File: src/rtl/fir_result_serializer.sv
// Ping-pong buffer for FIR result blocks, streamed out one rounded/saturated
// 16-bit sample per valid/ready transfer.
module fir_result_serializer #(
  parameter int SAMPLES_NUM = 4,
  parameter int OUT_SHIFT   = 15
) (
  input  logic                     clkIn,
  input  logic                     resetIn,
  input  logic                     doneIn,
  input  logic [32*SAMPLES_NUM-1:0] dataIn,
  output logic                     readyOut,
  output logic                     validOut,
  input  logic                     readyIn,
  output logic [15:0]              dataOut,
  output logic                     lastOut,
  output logic                     overflowOut,
  output logic [7:0]               dropCountOut
);

  localparam int BW = 32 * SAMPLES_NUM;
  localparam int IW = (SAMPLES_NUM > 1) ? $clog2(SAMPLES_NUM) : 1;
  localparam logic [IW-1:0] LAST_IDX = IW'(SAMPLES_NUM - 1);
  localparam logic [32:0] RND = 33'(1) << (OUT_SHIFT - 1);

  // Handshake: a sample moves on any rising edge where validOut && readyIn;
  // while validOut && !readyIn the output register is frozen.

  logic [BW-1:0] slot_q [2];
  logic [1:0]    full_q;
  logic          wr_ptr_q;
  logic          rd_ptr_q;
  logic [IW-1:0] idx_q;

  logic          head_full;
  logic          load;
  logic          head_done;
  logic          accept;
  logic          drop;
  logic [31:0]   head_sample;
  logic [1:0]    full_next;

  function automatic logic [15:0] convert(input logic [31:0] x);
    logic signed [32:0] s;
    logic signed [32:0] r;
    s = $signed({x[31], x} + RND);
    r = s >>> OUT_SHIFT;
    if (r > 33'sd32767)
      convert = 16'h7fff;
    else if (r < -33'sd32768)
      convert = 16'h8000;
    else
      convert = r[15:0];
  endfunction

  // readyOut comes from the flag registers only.
  assign readyOut = ~&full_q;

  always_comb begin
    head_full   = full_q[rd_ptr_q];
    load        = (!validOut || readyIn) && head_full;
    head_done   = load && (idx_q == LAST_IDX);
    // A full buffer still accepts when the head slot is freed on this edge;
    // in that case the write pointer equals the read pointer.
    accept      = doneIn && (!(&full_q) || head_done);
    drop        = doneIn && !accept;
    head_sample = '0;
    for (int k = 0; k < SAMPLES_NUM; k++) begin
      if (idx_q == IW'(k))
        head_sample = slot_q[rd_ptr_q][BW-1-32*k -: 32];
    end
    full_next = full_q;
    if (head_done)
      full_next[rd_ptr_q] = 1'b0;
    if (accept)
      full_next[wr_ptr_q] = 1'b1;
  end

  always_ff @(posedge clkIn) begin
    if (accept)
      slot_q[wr_ptr_q] <= dataIn;
  end

  always_ff @(posedge clkIn or posedge resetIn) begin
    if (resetIn) begin
      full_q       <= '0;
      wr_ptr_q     <= 1'b0;
      rd_ptr_q     <= 1'b0;
      idx_q        <= '0;
      validOut     <= 1'b0;
      lastOut      <= 1'b0;
      dataOut      <= '0;
      overflowOut  <= 1'b0;
      dropCountOut <= '0;
    end else begin
      full_q <= full_next;
      if (accept)
        wr_ptr_q <= ~wr_ptr_q;
      if (head_done)
        rd_ptr_q <= ~rd_ptr_q;
      if (load) begin
        dataOut  <= convert(head_sample);
        validOut <= 1'b1;
        lastOut  <= (idx_q == LAST_IDX);
        idx_q    <= head_done ? '0 : idx_q + IW'(1);
      end else if (readyIn) begin
        validOut <= 1'b0;
        lastOut  <= 1'b0;
      end
      if (drop) begin
        overflowOut <= 1'b1;
        if (dropCountOut != 8'hff)
          dropCountOut <= dropCountOut + 8'd1;
      end
    end
  end

endmodule

File: config.mk
export PLATFORM = ihp-sg13g2
export DESIGN_NAME = fir_result_serializer
export DESIGN_NICKNAME = d
export VERILOG_FILES = /design/src/rtl/fir_result_serializer.sv
export SDC_FILE = /design/constraint.sdc
export NUM_CORES = 1
export LEC_CHECK = 0
export ABC_AREA = 1
export BUFFER_PORTS_ARGS = -buffer_cell sg13g2_buf_2
export CORE_MARGIN = 20
export CORE_UTILIZATION = 40
export DETAILED_ROUTE_END_ITERATION = 16
export PLACE_DENSITY = 0.59
export SLEW_MARGIN = 0
export SYNTH_ARGS = -nofsm -noshare
export SYNTH_HDL_FRONTEND = slang
export SYNTH_SLANG_ARGS = --single-unit
File: constraint.sdc
create_clock -name clkIn -period 1.8 [get_ports clkIn]
set_input_delay 0.18 -clock clkIn [delete_from_list [all_inputs] [get_ports clkIn]]
set_output_delay 0.18 -clock clkIn [all_outputs]
set_load 0.01 [all_outputs]
==> impl_metrics.ini <==
[grt]
grt_pass1_wl_um = 52750
grt_pass1_vias = 8517
grt_usage_pct = 7.819
grt_max_degree = 17
antenna_found_initial = 0
grt.overflow.total = 0

[placement]
dp.final_hpwl_um = 25460
placement.cell_area_sq_mm = 0.01885
placedCellCount = 1408
gp_congestion = 0.5378
dp_slack_ns = -0.2438
portBuffers = 103

[yosys]
yosysTopAreaCellShare_pct = 54.91
synthXorXnorAreaFrac_pct = 1.379
synthSimpleGateAreaFrac_pct = 20.09
synth_cell_types = 30
synth-seq-cells = 177
syn_area_sq_mm = 0.01579
yosysWarningCount = 1
yosysMostFrequentCell = nand2_1
syn-mean-instance-area_sq_um = 15.08
synth_top_cell_by_area = dfrbpq_1
synth_compound_area_share_pct = 15.03
synthTopCellsByArea = dfrbpq_1, nand2_1, o21ai_1
synth_commonest_cells = nand2_1, o21ai_1, dfrbpq_1, inv_1, a21oi_1
ys_seq_area_share_pct = 54.91
synthFlopType = dfrbpq_1
synth_comb_area_leader = simple AND/OR/NAND/NOR gates
synth_cells = 1047
yosys-mux-area-fraction_pct = 0.1149

[power_and_ir_drop]
comb_power_share_pct = 34.9
p_per_area_mw_per_mm2 = 866.5
p_clk_share_pct = 20.6
ir_drop_v = 0.03638
p_total_w = 0.01929
power.switching_w = 0.005703
p_seq_share_pct = 44.5
switching_share_pct = 29.56
internal-power_w = 0.01359
p_leak_nw = 1143

[timing]
rsz0062_at_grt = yes
timing.final.crit_period_ns = 2.181
whs_ns = 0.01804
drv_slew = 0
drv_fanout = 1
hold_viol = 0
final.period_utilization_pct = 121.2
worstMarginPinSlew_ns = 0.2909
clock.fmax_ghz = 0.4585
finalWorstSetupSlack_ns = -0.3810
finalSetupViolations = 16
fin_worst_skew_ns = 0.02094
maxSlewHeadroom_pct = 88.40

[critical_path]
max_stage_delay_ns = 0.21
arrival_ns = 2.45
cp_max_fo = 5
startpoint_type = flop
path_common_cell = nand2_2
path_class = reg2reg
required_ns = 2.07
crit_chain = nor2_2 -> buf_1 -> nand2_2 -> nor2b_1 -> nor2_1 -> nand2_2 -> nand2_2 -> nor3_2 -> buf_1 -> nand4_1 -> nor3_2 -> nand4_1 -> nor3_2 -> nand3_1 -> nand2_1 -> nand2_2 -> buf_1 -> buf_2 -> nand2_2 -> nand2_2 -> nand2_1
critPathSlowestCell = dfrbpq_2
end_kind = flop

[die]
die_y_um = 238.7
io_pins = 160
start_util_pct = 41.32
taps = 0
core_sq_mm = 0.03822
fp.dieW_um = 238.7
row_count = 51
dieArea_sq_mm = 0.05697

[layout]
area_delta_synth_final_pct = 41.00
layout.nets = 1720
regArea_sq_mm = 0.008676
final_cell_count_no_fill = 1601
fill_cells = 2109
multi_input_area_sq_mm = 0.006004
antenna_cells = 0
design_area_sq_mm = 0.02226
drive_above_1_share_pct = 19.68

[clock_tree]
cts.sinks = 177
htree_levels = 5
cts_max_path_buffers = 3
clock_latency_ns = 0.39
clock-root-buffer = buf_8
clk_pin_slew_ns = 0.03
cts_buffers = 49
cts_tree = built

[detailed_routing]
route.metal4.wl_um = 409
vias_per_cell = 5.032
wl_metal3_um = 16030
drt-metal2-wl_um = 17190
dr.max_layer_used = Metal5
drc = 0
drt_iter0_markers = 299
vias = 8057
wl_um = 33630
wire_per_inst_um = 21.01
detail-route-antenna-nets = 0
drtPass1Iterations = 4

[run]
drv_cap = 0

[hold_path]
holdCritPathClass = in2reg

[outcome]
status = complete, but fails checks
violations = max-fanout violations, negative setup slack
kinds of logic (layout without fill, tap and decap cells):
kind of cell | count (synthesis) | in the layout
mux | 1 | 1
simple gates | 395 | 395
buf+inv | 199 | 610
xor+xnor | 15 | 15
other cells | 1 | 144
compound gates | 259 | 259
flops | 177 | 177
cell type report:
class                           count  share of cell area [%]
Sequential cell                   177                   38.97
Multi-Input combinational cell    670                   26.97
Timing Repair Buffer              404                   18.60
Clock buffer                       49                   6.756
Tie cell                          144                   4.694
Inverter                          142                   3.643
Clock inverter                     15                  0.3667
per-layer routing:
metal   track usage (%)  vias up
Metal4                0        2
Metal2            17.93     3548
Metal3            13.73       90
Metal5                0        -
Metal1                -     4417
state kept, by name, summed over array words and instances (netlist names):
name / count
dataOut: 16
dropCountOut: 8
full_q: 2
idx_q: 2
lastOut: 1
overflowOut: 1
rd_ptr_q: 1
slot_q: 144
validOut: 1
wr_ptr_q: 1
final timing paths:
kind                       cells past startpoint       endpoint  slack (ns)     startpoint
min in group asynchronous                      2        lastOut        0.15        resetIn
max in group asynchronous                      4     dataOut[3]        1.13        resetIn
min                                            3  slot_q[1][80]        0.02     dataIn[80]
min reg2reg                                    2  slot_q[0][55]        0.29  slot_q[0][55]
max reg2reg                                   21    dataOut[14]       -0.38       idx_q[0]
max                                           21    dataOut[14]       -0.38       idx_q[0]
critical path: cells and delay by family, from the launching register on:
kind          cells  cell delay, ns
simple gates     17            1.45
buf+inv           4            0.41
flops             1            0.21
metrics by stage:
| stage | setup TNS [ns] | util, % |
|---|---|---|
| after floorplan | -1.550 | - |
| after global routing | -6.372 | 58.26 |
| after detailed placement | -15.37 | 49.33 |
| after CTS | -2.293 | 57.14 |
| after global placement | -12.59 | 49.33 |
| final | -4.819 | 58.26 |
layout by cell type (no fill, tap or decap), types with 2 or more instances in the layout:
master           n
inv_2            5
buf_4            7
nor3_2           7
nor2b_2          2
xnor2_1         14
nor2_1          14
nor2_2           9
dfrbpq_1       174
a21oi_1         53
tiehi          144
inv_1          148
o21ai_1        191
buf_8           54
nor2b_1          5
a22oi_1          2
buf_2          128
nand2_2         65
a21oi_2         12
nand2b_1         9
nand2_1        250
dfrbpq_2         3
nand4_1          7
dlygate4sd3_1   56
inv_4            3
buf_16          18
nand3b_1         2
buf_1          190
nand3_1         14
nor4_1           9
repair_timing:
action / in CTS / in global routing
hold buffers: 47 / 9
pin swaps: 6 / 31
setup endpoints to repair: 152 / 77
setup buffers: 64 / 15
gates cloned: 0 / 0
resized for setup: 35 / 44
endpoints found under the hold margin: 86 / 17
power by group through the flow:
stage                     Combinational, W  Clock (W)  Sequential, W
final                              0.00673    0.00398        0.00858
after global routing               0.00751    0.00421        0.00872
after CTS                          0.00641    0.00403        0.00859
after detailed placement           0.00598          0        0.00861
after global placement             0.00591          0        0.00859
after floorplan                    0.00369          0        0.00841
Power figures use the tool's default switching activity.
